`config.mk`:
```
export PLATFORM = asap7
export DESIGN_NAME = fifo_ptr_ctrl_flat
export DESIGN_NICKNAME = d
export VERILOG_FILES = /design/src/rtl/fifo_ptr_ctrl_if.sv /design/src/rtl/fifo_ptr_ctrl.sv /design/src/flat_wrapper.sv
export SDC_FILE = /design/constraint.sdc
export NUM_CORES = 1
export LEC_CHECK = 0
export ABC_AREA = 1
export BUFFER_PORTS_ARGS = -buffer_cell BUFx3_ASAP7_75t_R
export CORE_MARGIN = 1.2
export CORE_UTILIZATION = 55
export CORNER = TC
export DETAILED_ROUTE_END_ITERATION = 8
export PLACE_DENSITY_LB_ADDON = 0.08
export SKIP_LAST_GASP = 1
export SLEW_MARGIN = 20
export SYNTH_ARGS = -nofsm -noshare
export SYNTH_HDL_FRONTEND = slang
export SYNTH_SLANG_ARGS = --single-unit
```
`constraint.sdc`:
```
# times in ps, capacitances in fF
create_clock -name clk -period 650 [get_ports clk]
set_clock_uncertainty 5 [all_clocks]
set_input_delay 65 -clock clk [delete_from_list [all_inputs] [get_ports clk]]
set_output_delay 65 -clock clk [all_outputs]
set_load 0.5 [all_outputs]
```
`src/rtl/fifo_ptr_ctrl_if.sv`:
```
// fifo_ptr_ctrl_if: handshake/status bundle between the producer/consumer
// logic and the circular-buffer pointer controller.
//   master : drives clk_en/Flush/Push/Pop/ErrClr, observes strobes and status
//   slave  : the controller; observes requests, drives strobes, addresses,
//            Round, Count, Full/Empty/AlmostFull/AlmostEmpty, Overflow/Underflow
interface fifo_ptr_ctrl_if #(
  parameter int BufferWidth = 4
);
  logic                   clk_en;
  logic                   Flush;
  logic                   Push;
  logic                   Pop;
  logic                   ErrClr;
  logic                   W_En;
  logic                   R_En;
  logic [BufferWidth-1:0] W_Addr;
  logic [BufferWidth-1:0] R_Addr;
  logic                   Round;
  logic [BufferWidth:0]   Count;
  logic                   Full;
  logic                   Empty;
  logic                   AlmostFull;
  logic                   AlmostEmpty;
  logic                   Overflow;
  logic                   Underflow;

  modport master (
    output clk_en, Flush, Push, Pop, ErrClr,
    input  W_En, R_En, W_Addr, R_Addr, Round, Count,
    input  Full, Empty, AlmostFull, AlmostEmpty, Overflow, Underflow
  );

  modport slave (
    input  clk_en, Flush, Push, Pop, ErrClr,
    output W_En, R_En, W_Addr, R_Addr, Round, Count,
    output Full, Empty, AlmostFull, AlmostEmpty, Overflow, Underflow
  );
endinterface

```
`src/rtl/fifo_ptr_ctrl.sv`:
```
// fifo_ptr_ctrl: write/read pointer and status controller for an external
// dual-port buffer RAM of BufferSize entries (non-power-of-two allowed).
//   clk  : single clock, rising edge
//   aclr : synchronous active-high reset
//   bus  : fifo_ptr_ctrl_if.slave
//          W_En/R_En combinational accept strobes; W_Addr/R_Addr, Round,
//          Count and all flags registered; Overflow/Underflow sticky.
module fifo_ptr_ctrl #(
  parameter int BufferWidth    = 4,
  parameter int BufferSize     = 16,
  parameter int AlmostFullThr  = 12,
  parameter int AlmostEmptyThr = 4
) (
  input  logic         clk,
  input  logic         aclr,
  fifo_ptr_ctrl_if.slave bus
);

  localparam logic [BufferWidth-1:0] LP_LAST = BufferWidth'(BufferSize - 1);
  localparam logic [BufferWidth:0]   LP_SIZE = (BufferWidth+1)'(BufferSize);
  localparam logic [BufferWidth:0]   LP_AF   = (BufferWidth+1)'(AlmostFullThr);
  localparam logic [BufferWidth:0]   LP_AE   = (BufferWidth+1)'(AlmostEmptyThr);
  localparam logic                   LP_AF_RST = (AlmostFullThr == 0);

  logic [BufferWidth-1:0] r_waddr, r_raddr;
  logic                   r_round;
  logic [BufferWidth:0]   r_count;
  logic                   r_full, r_empty, r_afull, r_aempty;
  logic                   r_ovf, r_udf;

  logic                   w_w_en, w_r_en;
  logic                   w_w_wrap, w_r_wrap;
  logic [BufferWidth-1:0] w_waddr_nxt, w_raddr_nxt;
  logic                   w_round_nxt;
  logic [BufferWidth:0]   w_count_nxt;
  logic                   w_ovf_set, w_udf_set;

  // Pop is never bypassed through an empty buffer; push while full needs a
  // simultaneous accepted pop. Both strobes are killed during reset.
  always_comb begin
    w_r_en = bus.clk_en & bus.Pop & ~r_empty & ~bus.Flush & ~aclr;
    w_w_en = bus.clk_en & bus.Push & ~bus.Flush & (~r_full | w_r_en) & ~aclr;
  end

  always_comb begin
    w_w_wrap    = w_w_en & (r_waddr == LP_LAST);
    w_r_wrap    = w_r_en & (r_raddr == LP_LAST);
    w_waddr_nxt = r_waddr;
    w_raddr_nxt = r_raddr;
    if (w_w_en) w_waddr_nxt = w_w_wrap ? '0 : r_waddr + 1'b1;
    if (w_r_en) w_raddr_nxt = w_r_wrap ? '0 : r_raddr + 1'b1;
    // Simultaneous wraps on both sides keep the lap difference unchanged.
    w_round_nxt = r_round ^ (w_w_wrap ^ w_r_wrap);
    w_count_nxt = r_count;
    if (w_w_en & ~w_r_en)      w_count_nxt = r_count + 1'b1;
    else if (~w_w_en & w_r_en) w_count_nxt = r_count - 1'b1;
    w_ovf_set = bus.clk_en & bus.Push & ~w_w_en & ~bus.Flush;
    w_udf_set = bus.clk_en & bus.Pop  & ~w_r_en & ~bus.Flush;
  end

  always_ff @(posedge clk) begin
    if (aclr) begin
      r_waddr  <= '0;
      r_raddr  <= '0;
      r_round  <= 1'b0;
      r_count  <= '0;
      r_full   <= 1'b0;
      r_empty  <= 1'b1;
      r_afull  <= LP_AF_RST;
      r_aempty <= 1'b1;
      r_ovf    <= 1'b0;
      r_udf    <= 1'b0;
    end else if (bus.clk_en) begin
      if (bus.Flush) begin
        r_waddr  <= '0;
        r_raddr  <= '0;
        r_round  <= 1'b0;
        r_count  <= '0;
        r_full   <= 1'b0;
        r_empty  <= 1'b1;
        r_afull  <= LP_AF_RST;
        r_aempty <= 1'b1;
      end else begin
        // Flags come from the next-state count so they line up with the
        // pointers registered on the same edge.
        r_waddr  <= w_waddr_nxt;
        r_raddr  <= w_raddr_nxt;
        r_round  <= w_round_nxt;
        r_count  <= w_count_nxt;
        r_full   <= (w_count_nxt == LP_SIZE);
        r_empty  <= (w_count_nxt == '0);
        r_afull  <= (w_count_nxt >= LP_AF);
        r_aempty <= (w_count_nxt <= LP_AE);
      end
      // A set event in the same cycle as ErrClr wins.
      if (w_ovf_set)       r_ovf <= 1'b1;
      else if (bus.ErrClr) r_ovf <= 1'b0;
      if (w_udf_set)       r_udf <= 1'b1;
      else if (bus.ErrClr) r_udf <= 1'b0;
    end
  end

  always_ff @(posedge clk) begin
    if (!aclr) begin
      assert (r_full  == ((r_waddr == r_raddr) &  r_round));
      assert (r_empty == ((r_waddr == r_raddr) & ~r_round));
      assert (r_full  == (r_count == LP_SIZE));
      assert (r_empty == (r_count == '0));
    end
  end

  assign bus.W_En        = w_w_en;
  assign bus.R_En        = w_r_en;
  assign bus.W_Addr      = r_waddr;
  assign bus.R_Addr      = r_raddr;
  assign bus.Round       = r_round;
  assign bus.Count       = r_count;
  assign bus.Full        = r_full;
  assign bus.Empty       = r_empty;
  assign bus.AlmostFull  = r_afull;
  assign bus.AlmostEmpty = r_aempty;
  assign bus.Overflow    = r_ovf;
  assign bus.Underflow   = r_udf;

endmodule

```
`src/flat_wrapper.sv`:
```
// flat-port wrapper written by rule: the top's interface ports become plain ports
module fifo_ptr_ctrl_flat 
#(
  parameter int BufferWidth    = 4,
  parameter int BufferSize     = 16,
  parameter int AlmostFullThr  = 12,
  parameter int AlmostEmptyThr = 4
)
  (clk, aclr, bus_clk_en, bus_Flush, bus_Push, bus_Pop, bus_ErrClr, bus_W_En, bus_R_En, bus_W_Addr, bus_R_Addr, bus_Round, bus_Count, bus_Full, bus_Empty, bus_AlmostFull, bus_AlmostEmpty, bus_Overflow, bus_Underflow);
  fifo_ptr_ctrl_if #(.BufferWidth(BufferWidth)) bus_i ();
  input  logic clk;
  input  logic aclr;
  input wire logic [$bits(bus_i.clk_en)-1:0] bus_clk_en;
  input wire logic [$bits(bus_i.Flush)-1:0] bus_Flush;
  input wire logic [$bits(bus_i.Push)-1:0] bus_Push;
  input wire logic [$bits(bus_i.Pop)-1:0] bus_Pop;
  input wire logic [$bits(bus_i.ErrClr)-1:0] bus_ErrClr;
  output wire logic [$bits(bus_i.W_En)-1:0] bus_W_En;
  output wire logic [$bits(bus_i.R_En)-1:0] bus_R_En;
  output wire logic [$bits(bus_i.W_Addr)-1:0] bus_W_Addr;
  output wire logic [$bits(bus_i.R_Addr)-1:0] bus_R_Addr;
  output wire logic [$bits(bus_i.Round)-1:0] bus_Round;
  output wire logic [$bits(bus_i.Count)-1:0] bus_Count;
  output wire logic [$bits(bus_i.Full)-1:0] bus_Full;
  output wire logic [$bits(bus_i.Empty)-1:0] bus_Empty;
  output wire logic [$bits(bus_i.AlmostFull)-1:0] bus_AlmostFull;
  output wire logic [$bits(bus_i.AlmostEmpty)-1:0] bus_AlmostEmpty;
  output wire logic [$bits(bus_i.Overflow)-1:0] bus_Overflow;
  output wire logic [$bits(bus_i.Underflow)-1:0] bus_Underflow;
  assign bus_i.clk_en = bus_clk_en;
  assign bus_i.Flush = bus_Flush;
  assign bus_i.Push = bus_Push;
  assign bus_i.Pop = bus_Pop;
  assign bus_i.ErrClr = bus_ErrClr;
  assign bus_W_En = bus_i.W_En;
  assign bus_R_En = bus_i.R_En;
  assign bus_W_Addr = bus_i.W_Addr;
  assign bus_R_Addr = bus_i.R_Addr;
  assign bus_Round = bus_i.Round;
  assign bus_Count = bus_i.Count;
  assign bus_Full = bus_i.Full;
  assign bus_Empty = bus_i.Empty;
  assign bus_AlmostFull = bus_i.AlmostFull;
  assign bus_AlmostEmpty = bus_i.AlmostEmpty;
  assign bus_Overflow = bus_i.Overflow;
  assign bus_Underflow = bus_i.Underflow;
  fifo_ptr_ctrl #(.BufferWidth(BufferWidth), .BufferSize(BufferSize), .AlmostFullThr(AlmostFullThr), .AlmostEmptyThr(AlmostEmptyThr)) u_core (.clk(clk), .aclr(aclr), .bus(bus_i));
endmodule
```
==> results of run 1 <==
per-layer routing:
| layer | global-route usage (%) | vias up |
|---|---|---|
| M7 | 0 | - |
| M6 | 0 | 0 |
| M5 | 2.78 | 0 |
| M4 | 1.47 | 20 |
| M3 | 13.2 | 65 |
| M2 | 13.5 | 774 |
| M1 | - | 618 |
worst max-delay path: stages, from the launching register on:
cell and delay (ps):
DFFHQNx1 67, INVx1 24, OAI21x1 29, NAND2x2 25
INVx1 18, BUFx3 19
layout by cell type, fill, tap and decap left out:
cell / count
AND2x2: 5
AND2x4: 2
AND3x1: 5
AO21x1: 5
AOI21x1: 10
BUFx2: 3
BUFx3: 28
BUFx4f: 1
DFFHQNx1: 20
INVx1: 30
INVx2: 2
INVx3: 1
INVx4: 2
NAND2x1: 21
NAND2x2: 3
NAND3x1: 2
NOR2x1: 18
NOR2x2: 6
NOR3x1: 4
OA211x2: 2
OA21x2: 7
OAI21x1: 13
OAI22x1: 5
OR3x1: 5
XOR2x2: 7
through the flow:
step                power [mW]  utilization (%)
floorplan               0.0509                -
global placement        0.0541             66.9
detailed placement      0.0542             66.9
CTS                     0.0720             67.8
global route            0.0739             67.8
finish                  0.0715             67.8
registers in the layout, summed over array words and instances, names as in the netlist:
name,count
u_core.bus.Underflow,1
u_core.bus.AlmostFull,1
u_core.bus.Full,1
u_core.bus.W_Addr,4
u_core.bus.R_Addr,4
u_core.bus.Overflow,1
u_core.bus.Round,1
u_core.bus.Count,5
u_core.bus.AlmostEmpty,1
u_core.bus.Empty,1
cell type report:
cell class              instances  area [sq um]  area share [%]
well taps                      44          1.28            5.18
flip-flops and latches         20          5.83            23.5
clock buffers                   4         0.335            1.35
repair buffers                 28          2.45            9.88
multi-input cells             120          13.2            53.3
inverters                      35          1.68            6.76
worst max path at each step:
stage	to	cells after the start	slack, ps
final	bus_W_En	5	349
after floorplan	u_core.bus.Count[4]	11	347
after CTS	bus_W_En	5	348
after global placement	u_core.bus.AlmostFull	11	315
after global routing	bus_W_En	5	337
after detailed placement	u_core.bus.AlmostFull	11	307
power groups by stage:
stage,Clock [mW],Sequential (mW),Combinational [mW]
after floorplan,0,0.0393,0.0115
after global placement,0,0.0395,0.0145
after global routing,0.0206,0.0379,0.0154
final,0.0191,0.0379,0.0146
after detailed placement,0,0.0396,0.0146
after CTS,0.0194,0.0379,0.0147
logic make-up (layout without fill, tap and decap cells):
| logic type | Yosys count | after routing | synth area share, % |
|---|---|---|---|
| and+or+nand+nor | 71 | 71 | 34.5 |
| AOI/OAI and AO/OA | 42 | 42 | 22.7 |
| buffers and inverters | 40 | 67 | 9.99 |
| DFF | 20 | 20 | 27.6 |
| xor gates and xnor gates | 7 | 7 | 5.31 |
==> impl_metrics.ini, run 1 <==
[hold_path]
hp-class = in2reg
min_to = u_core.bus.AlmostFull
worstHoldPathCells = 2
hold_start = aclr

[global_routing]
overflow = 0
grt_pass1_wl_microns = 629
grt_max_degree = 14
grt.total_usage_pct = 6.42
grt_pass1_vias = 1459

[timing]
holdWs_ps = 22.0
setup_ws_ps = 349
hold_violations = 0
setup_tns_ps = 0
finalSetupViolations = 0
slew_headroom_pct = 73.4
maxSlewViolCount = 0
grt_setup_unrepaired = false
finalWorstPathRequiredPeriod_ps = 301
period_share_pct = 46.4
worstMarginPinSlew_ps = 85.1
clock.fmax_ghz = 3.32

[worst_setup_path]
cp-end-kind = output pin
timing.rr.start = u_core.bus.Empty
crit_arrival_ps = 231
startpoint_type = register
worstRegToRegCells = 9
required_ps = 580
ff2ff_setup_slack_ps = 357
r2r_end = u_core.bus.Count[4]
crit_start = u_core.bus.Empty
worstSetupPathType = reg2out
worstPathMaxFanout = 6

[floorplanning]
die_width_microns = 8.60
io_pins = 29
die-height_microns = 8.60
core_area_sq_um = 36.6
dieArea_sq_um = 74.0
row_count = 22
initial_utilization_pct = 57.9

[routing]
wl_microns = 367
wl_m3_microns = 178
drcViolationCount = 0
wl_m2_microns = 148
viasPerCell = 5.88
dr_total_vias = 1477
drt.antenna.violating_nets = 0
routedWlPerCell_microns = 1.46
first_iter_violations = 10
dr_wl_m4_microns = 22
dr.max_layer_used = M5
dr.pass1.iters = 2

[final_layout]
finalNonFillerCells = 251
syn_to_final_growth_pct = 17.2
nFillCells = 220
fin_nets = 215
final_cell_area_sq_um = 24.8
drive_above_1_share_pct = 33.3
diodes = 0

[synth]
synth-seq-cells = 20
syn_nets = 187
synth_cells = 180
synth_common_cells = 30 x INVx1, 21 x NAND2x1, 20 x DFFHQNx1, 18 x NOR2x1, 13 x OAI21x1
synthArstFlopShare_pct = 0
yosysSeqAreaShare_pct = 27.6
yosysMostFrequentCell = INVx1
synth.top_cell.area_share_pct = 27.6
synth_ff_type = DFFHQNx1
synth_area_leaders = DFFHQNx1 28%, NAND2x1 8.7%, NOR2x1 7.4%
synth_area_sq_um = 21.2
synth.largest_area_cell = DFFHQNx1
ys_types = 24
synth_area_per_cell_sq_um = 0.118
ys_warn_count = 1

[place]
gp_congestion = 0.490
dp_hpwl_microns = 306
pre_cts_ws_ps = 307
post_dp_cell_area_sq_um = 24.5
place_inst = 247
portBuffers = 28

[clocking]
clk_latency_ps = 47
root_buffer = BUFx2
cts.sinks = 20
post-cts-setup-buffer-count = 0
clock_tree.buffer_depth = 2
cts_tree = done
htree_num_levels = 1
numCtsBuffers = 3
hold_buffers = 0
clk_pin_slew_ps = 35
cts_resized = 0

[power]
power.density_nw_per_um2 = 2890
clkPwrFrac_pct = 26.7
seq_power_share_pct = 53.0
internal_power_uw = 50.6
leakage_nw = 24.1
switching_share_pct = 29.2
power_frac_comb_pct = 20.3
p_sw_uw = 20.9
ir_drop_v = 0.000823

[run_status]
status = finished, final reports clean

[job]
maxCapViolCount = 0
Power figures use the tool's default switching activity.
==> run 2: changes to the inputs <==
--- a/config.mk
+++ b/config.mk
@@ -5,7 +5,7 @@
 export SDC_FILE = /design/constraint.sdc
 export NUM_CORES = 1
 export LEC_CHECK = 0
-export ABC_AREA = 1
+export ABC_AREA = 0
 export BUFFER_PORTS_ARGS = -buffer_cell BUFx3_ASAP7_75t_R
 export CORE_MARGIN = 1.2
 export CORE_UTILIZATION = 55
==> constraint.sdc (replaced) <==
# times in ps, capacitances in fF
create_clock -name clk -period 302 [get_ports clk]
set_clock_uncertainty 5 [all_clocks]
set_input_delay 30.2 -clock clk [delete_from_list [all_inputs] [get_ports clk]]
set_output_delay 30.2 -clock clk [all_outputs]
set_load 0.5 [all_outputs]
==> impl_metrics.ini, run 2 <==
[clocking]
root_buffer = BUFx2
clk_latency_ps = 48
numCtsBuffers = 3
cts.sinks = 20
clock_tree.buffer_depth = 2
htree_num_levels = 1
clk_pin_slew_ps = 36
cts_tree = done
cts_resized = 0

[synth]
synth_ff_type = DFFHQNx1
synth_common_cells = 24 x INVx1, 20 x DFFHQNx1, 11 x OR3x1
ys_warn_count = 1
synth_area_per_cell_sq_um = 0.124
synth_area_leaders = DFFHQNx1 32%, INVx1 5.8%, OR3x1 5.3%
yosysSeqAreaShare_pct = 32.3
synth_area_sq_um = 18.1
syn_nets = 153
synthArstFlopShare_pct = 0
synth-seq-cells = 20
yosysMostFrequentCell = INVx1
synth_cells = 146
synth.top_cell.area_share_pct = 32.3
ys_types = 32
synth.largest_area_cell = DFFHQNx1

[timing]
maxSlewViolCount = 0
finalWorstPathRequiredPeriod_ps = 290
slew_headroom_pct = 77.3
finalSetupViolations = 0
grt_setup_unrepaired = false
setup_tns_ps = 0
clock.fmax_ghz = 3.45
setup_ws_ps = 11.8
period_share_pct = 96.1
hold_violations = 0
worstMarginPinSlew_ps = 72.6

[routing]
viasPerCell = 6.43
dr_wl_m4_microns = 38
first_iter_violations = 38
wl_microns = 348
drt.antenna.violating_nets = 0
wl_m2_microns = 135
drcViolationCount = 0
dr.pass1.iters = 4
dr_total_vias = 1420
wl_m3_microns = 161
routedWlPerCell_microns = 1.57

[job]
maxCapViolCount = 0

[floorplanning]
dieArea_sq_um = 66.1
core_area_sq_um = 30.6
io_pins = 29
die-height_microns = 8.13
initial_utilization_pct = 59.0
die_width_microns = 8.13
row_count = 20

[worst_setup_path]
startpoint_type = register
slowest_delay_ps = 68
path_cells = AND2x4 -> OR5x1 -> OA33x2 -> XNOR2x1 -> OR3x1 -> AOI221x1
crit_start = u_core.bus.Empty
worstPathMaxFanout = 4
cp-endpoint = u_core.bus.AlmostFull
crit_arrival_ps = 322
worstRegToRegCells = 6
timing.rr.start = u_core.bus.Empty
required_ps = 334
r2r_end = u_core.bus.AlmostFull
worstSetupPathType = reg2reg
slowest_stage = DFFHQNx1
cp-end-kind = register
ff2ff_setup_slack_ps = 12

[global_routing]
grt.total_usage_pct = 6.53
overflow = 0
grt_pass1_wl_microns = 589
grt_pass1_vias = 1367
grt_max_degree = 13

[power]
internal_power_uw = 108
switching_share_pct = 28.1
seq_power_share_pct = 55.4
ir_drop_v = 0.00424
p_sw_uw = 42.1
leakage_nw = 21.6
clkPwrFrac_pct = 24.8
power_frac_comb_pct = 19.8
power.density_nw_per_um2 = 6740

[final_layout]
final_common_cell = BUFx3
syn_to_final_growth_pct = 23.0
layout_common_cells = 38 x BUFx3, 24 x INVx1, 20 x DFFHQNx1, 11 x OR3x1
diodes = 0
fin_nets = 189
largest_reg_flops = 5
drive_above_1_share_pct = 40.9

[place]
gp_congestion = 0.471
portBuffers = 28
pre_cts_ws_ps = 13.3
dp_hpwl_microns = 281

[run_status]
status = finished, final reports clean

[hold_path]
hp-class = in2reg
[run 2: changes by cell type in the layout (fill, tap and decap cells not counted), moves of 5 or more]
cell / delta
NAND2x1: -14
NOR2x1: -11
BUFx3: +10
OAI21x1: -10
AOI21x1: -7
INVx1: -6
NOR2x2: -6
OR3x1: +6
XOR2x2: -6
OR4x1: +5
[run 2: power by group through the flow]
stage / clock network (mW) / registers, mW / logic (mW)
after floorplan: 0 / 0.0863 / 0.0196
after global placement: 0 / 0.0864 / 0.0292
after detailed placement: 0 / 0.0865 / 0.0293
after CTS: 0.0382 / 0.0829 / 0.0296
after global routing: 0.0406 / 0.0831 / 0.0312
final: 0.0371 / 0.0830 / 0.0297
[run 2: cells by family (layout without fill, tap and decap cells)]
group | Yosys count | in the layout | synth area share (%)
AND/OR/NAND/NOR | 52 | 52 | 28.1
buffers and inverters | 34 | 69 | 10.3
AO/OA/AOI/OAI | 33 | 33 | 23.0
flip-flops | 20 | 20 | 32.3
XOR/XNOR | 7 | 7 | 6.37
[run 2: metrics by stage]
stage	power, mW	area [sq um]	hold slack (ps)	std cells	util [%]
floorplan	0.106	18.1	41.2	146	-
finish	0.150	22.2	5.72	221	72.6
CTS	0.151	22.2	0.0251	220	72.4
detailed placement	0.116	21.9	52.9	216	71.4
global placement	0.116	21.9	51.4	216	71.4
global route	0.155	22.2	3.49	221	72.6
[run 2: per-layer routing]
metal | up-vias | track usage, %
M1 | 569 | -
M2 | 727 | 14.8
M3 | 103 | 12.6
M4 | 19 | 2.58
M5 | 2 | 1.89
M6 | 0 | 0
M7 | - | 0
[run 2: worst max-delay path: cells and delay by family, from the launching register on]
kind / cells / cell delay [ps]
and+or+nand+nor: 3 / 121
DFF: 1 / 68
AOI/OAI and AO/OA: 2 / 62
xor gates and xnor gates: 1 / 24
[run 2: worst min-delay path by stage]
stage                         startpoint                   end  cells past startpoint
global placement    u_core.bus.W_Addr[3]  u_core.bus.W_Addr[3]                      1
floorplan                     bus_ErrClr   u_core.bus.Overflow                      2
finish                         bus_Flush   u_core.bus.Overflow                      3
detailed placement  u_core.bus.W_Addr[3]  u_core.bus.W_Addr[3]                      1
CTS                           bus_ErrClr   u_core.bus.Overflow                      3
global route                   bus_Flush   u_core.bus.Overflow                      3
[run 2: timing repair]
item                                   4_1_cts  5_1_grt
hold buffers                                 0        1
endpoints found under the hold margin        0        2
setup buffers                                0        0
[run 2: area by class of cell]
type	count	area, sq um
multi-input combinational	92	10.4
clock inverter	1	0.0729
inverter	26	1.17
fill	158	8.38
sequential	20	5.83
timing repair buffer	39	3.40
tap	40	1.17
clock buffer	3	0.219
==> run 3: changes to the inputs <==
--- a/config.mk
+++ b/config.mk
@@ -7,11 +7,13 @@
 export LEC_CHECK = 0
 export ABC_AREA = 0
 export BUFFER_PORTS_ARGS = -buffer_cell BUFx3_ASAP7_75t_R
+export CORE_ASPECT_RATIO = 0.9
 export CORE_MARGIN = 1.2
 export CORE_UTILIZATION = 55
 export CORNER = TC
 export DETAILED_ROUTE_END_ITERATION = 8
 export PLACE_DENSITY_LB_ADDON = 0.08
+export RECOVER_POWER = 25
 export SKIP_LAST_GASP = 1
 export SLEW_MARGIN = 20
 export SYNTH_ARGS = -nofsm -noshare
==> impl_metrics.ini, run 3 (same netlist as run 2, synthesis figures left out) <==
[hold_path]
hp-class = in2reg

[timing]
period_share_pct = 96.3
maxSlewViolCount = 0
setup_ws_ps = 11.3
hold_violations = 0
setup_tns_ps = 0
grt_setup_unrepaired = false
worstMarginPinSlew_ps = 73.9
finalWorstPathRequiredPeriod_ps = 291
clock.fmax_ghz = 3.44
slew_headroom_pct = 76.9
finalSetupViolations = 0

[worst_setup_path]
path_cells = BUFx2 -> AO31x2 -> AND5x2 -> NOR2x1 -> OR3x1 -> OR3x1 -> AOI21x1
crit_top_cell = OR3x1
startpoint_type = register
worstPathMaxFanout = 5
r2r_end = u_core.bus.W_Addr[3]
cp.depth = 7
slowest_delay_ps = 68
timing.rr.start = u_core.bus.Empty
ff2ff_setup_slack_ps = 11
cp-end-kind = register
path_buf_inv = 1
required_ps = 331
crit_start = u_core.bus.Empty
crit_arrival_ps = 319
slowest_stage = DFFHQNx1
worstSetupPathType = reg2reg
cp-endpoint = u_core.bus.W_Addr[3]
worstRegToRegCells = 7
crit_family = simple AND/OR/NAND/NOR gates

[clocking]
clock_tree.buffer_depth = 2
numCtsBuffers = 3
clk_pin_slew_ps = 34
htree_num_levels = 1
clk_latency_ps = 47
root_buffer = BUFx2
cts_tree = done
cts.sinks = 20
post-cts-setup-buffer-count = 0

[routing]
viasPerCell = 6.58
drt.antenna.violating_nets = 0
routedWlPerCell_microns = 1.63
wl_microns = 356
drcViolationCount = 0
dr.pass1.iters = 2
dr_total_vias = 1435
first_iter_violations = 55

[global_routing]
grt.total_usage_pct = 7.08
groute.layer.m3.usage_pct = 12.3
grt_max_degree = 16
groute.layer.m2.usage_pct = 16.7
grt_pass1_vias = 1329
grt-busiest-layer = M2
grt_pass1_wl_microns = 585
overflow = 0
gr-usage-m4_pct = 3.33

[floorplanning]
dieArea_sq_um = 66.2
io_pins = 29
die-height_microns = 7.84
core_area_sq_um = 30.7
row_count = 19
die_width_microns = 8.44
initial_utilization_pct = 58.8

[final_layout]
final_common_cell = BUFx3
nFillCells = 168
seq_area_sq_um = 5.83
layout_common_cells = 29 x BUFx3, 24 x INVx1, 20 x DFFHQNx1, 13 x BUFx2, 11 x OR3x1
multi_input_area_sq_um = 10.4
diodes = 0
syn_to_final_growth_pct = 21.5
largest_reg_flops = 5
drive_above_1_share_pct = 40.6
fin_nets = 189

[power]
ir_drop_v = 0.00163
power.density_nw_per_um2 = 6630
leakage_nw = 21.1

[place]
portBuffers = 28
dp_hpwl_microns = 279
gp_congestion = 0.511
pre_cts_ws_ps = 15.8

[job]
maxCapViolCount = 0

[run_status]
status = finished, final reports clean
==> run 3: changes by cell type in the layout (fill, tap and decap cells not counted) <==
cell / change
INVx3: -1
BUFx3: -9
BUFx2: +9
==> run 3: what timing repair did <==
item                                   CTS  global route
gates resized for setup                  0             0
hold buffers                             1             0
endpoints found under the hold margin    3             0
==> run 3: metrics by stage <==
step                      utilization [%]  total power, mW  std cells  hold slack [ps]  area, sq um
final                                71.5            0.146        218             1.48         22.0
after global routing                 71.5            0.150        218             1.94         22.0
after CTS                            71.9            0.147        218             1.75         22.1
after detailed placement             70.9            0.116        214             51.8         21.8
after global placement               70.9            0.116        214             52.2         21.8
after floorplan                         -            0.106        146             41.2         18.1
==> run 3: worst min-delay path by stage <==
stage,from,to,slack (ps),depth (start not counted)
after floorplan,bus_ErrClr,u_core.bus.Overflow,41,2
after global placement,u_core.bus.W_Addr[3],u_core.bus.W_Addr[3],52,1
after CTS,bus_ErrClr,u_core.bus.Overflow,2,3
final,bus_ErrClr,u_core.bus.Overflow,1,3
after global routing,bus_ErrClr,u_core.bus.Overflow,2,3
after detailed placement,aclr,u_core.bus.Overflow,52,2
==> run 3: worst reg2reg max path, delay by kind of cell, from the launching register on <==
family	cells	stage delay, ps
AOI/OAI and AO/OA	2	36
and+or+nand+nor	4	141
DFF	1	68
buffers and inverters	1	28
==> run 3: layout make-up <==
| cell class | count | share of cell area (%) |
|---|---|---|
| Tap cell | 38 | 5.04 |
| Multi-Input combinational cell | 92 | 47.2 |
| Sequential cell | 20 | 26.5 |
| Timing Repair Buffer | 39 | 14.9 |
| Clock buffer | 3 | 0.995 |
| Inverter | 26 | 5.31 |
==> run 3: layer usage <==
metal  wire length (microns)  vias up
M7                         0        -
M3                       159       93
M1                         -      569
M5                        16        0
M6                         0        0
M4                        39       21
M2                       140      752
==> run 3: power by group <==
group / switching [mW] / internal (mW)
Sequential: 0.00245 / 0.0806
Combinational: 0.0143 / 0.0148
Clock: 0.0231 / 0.0104
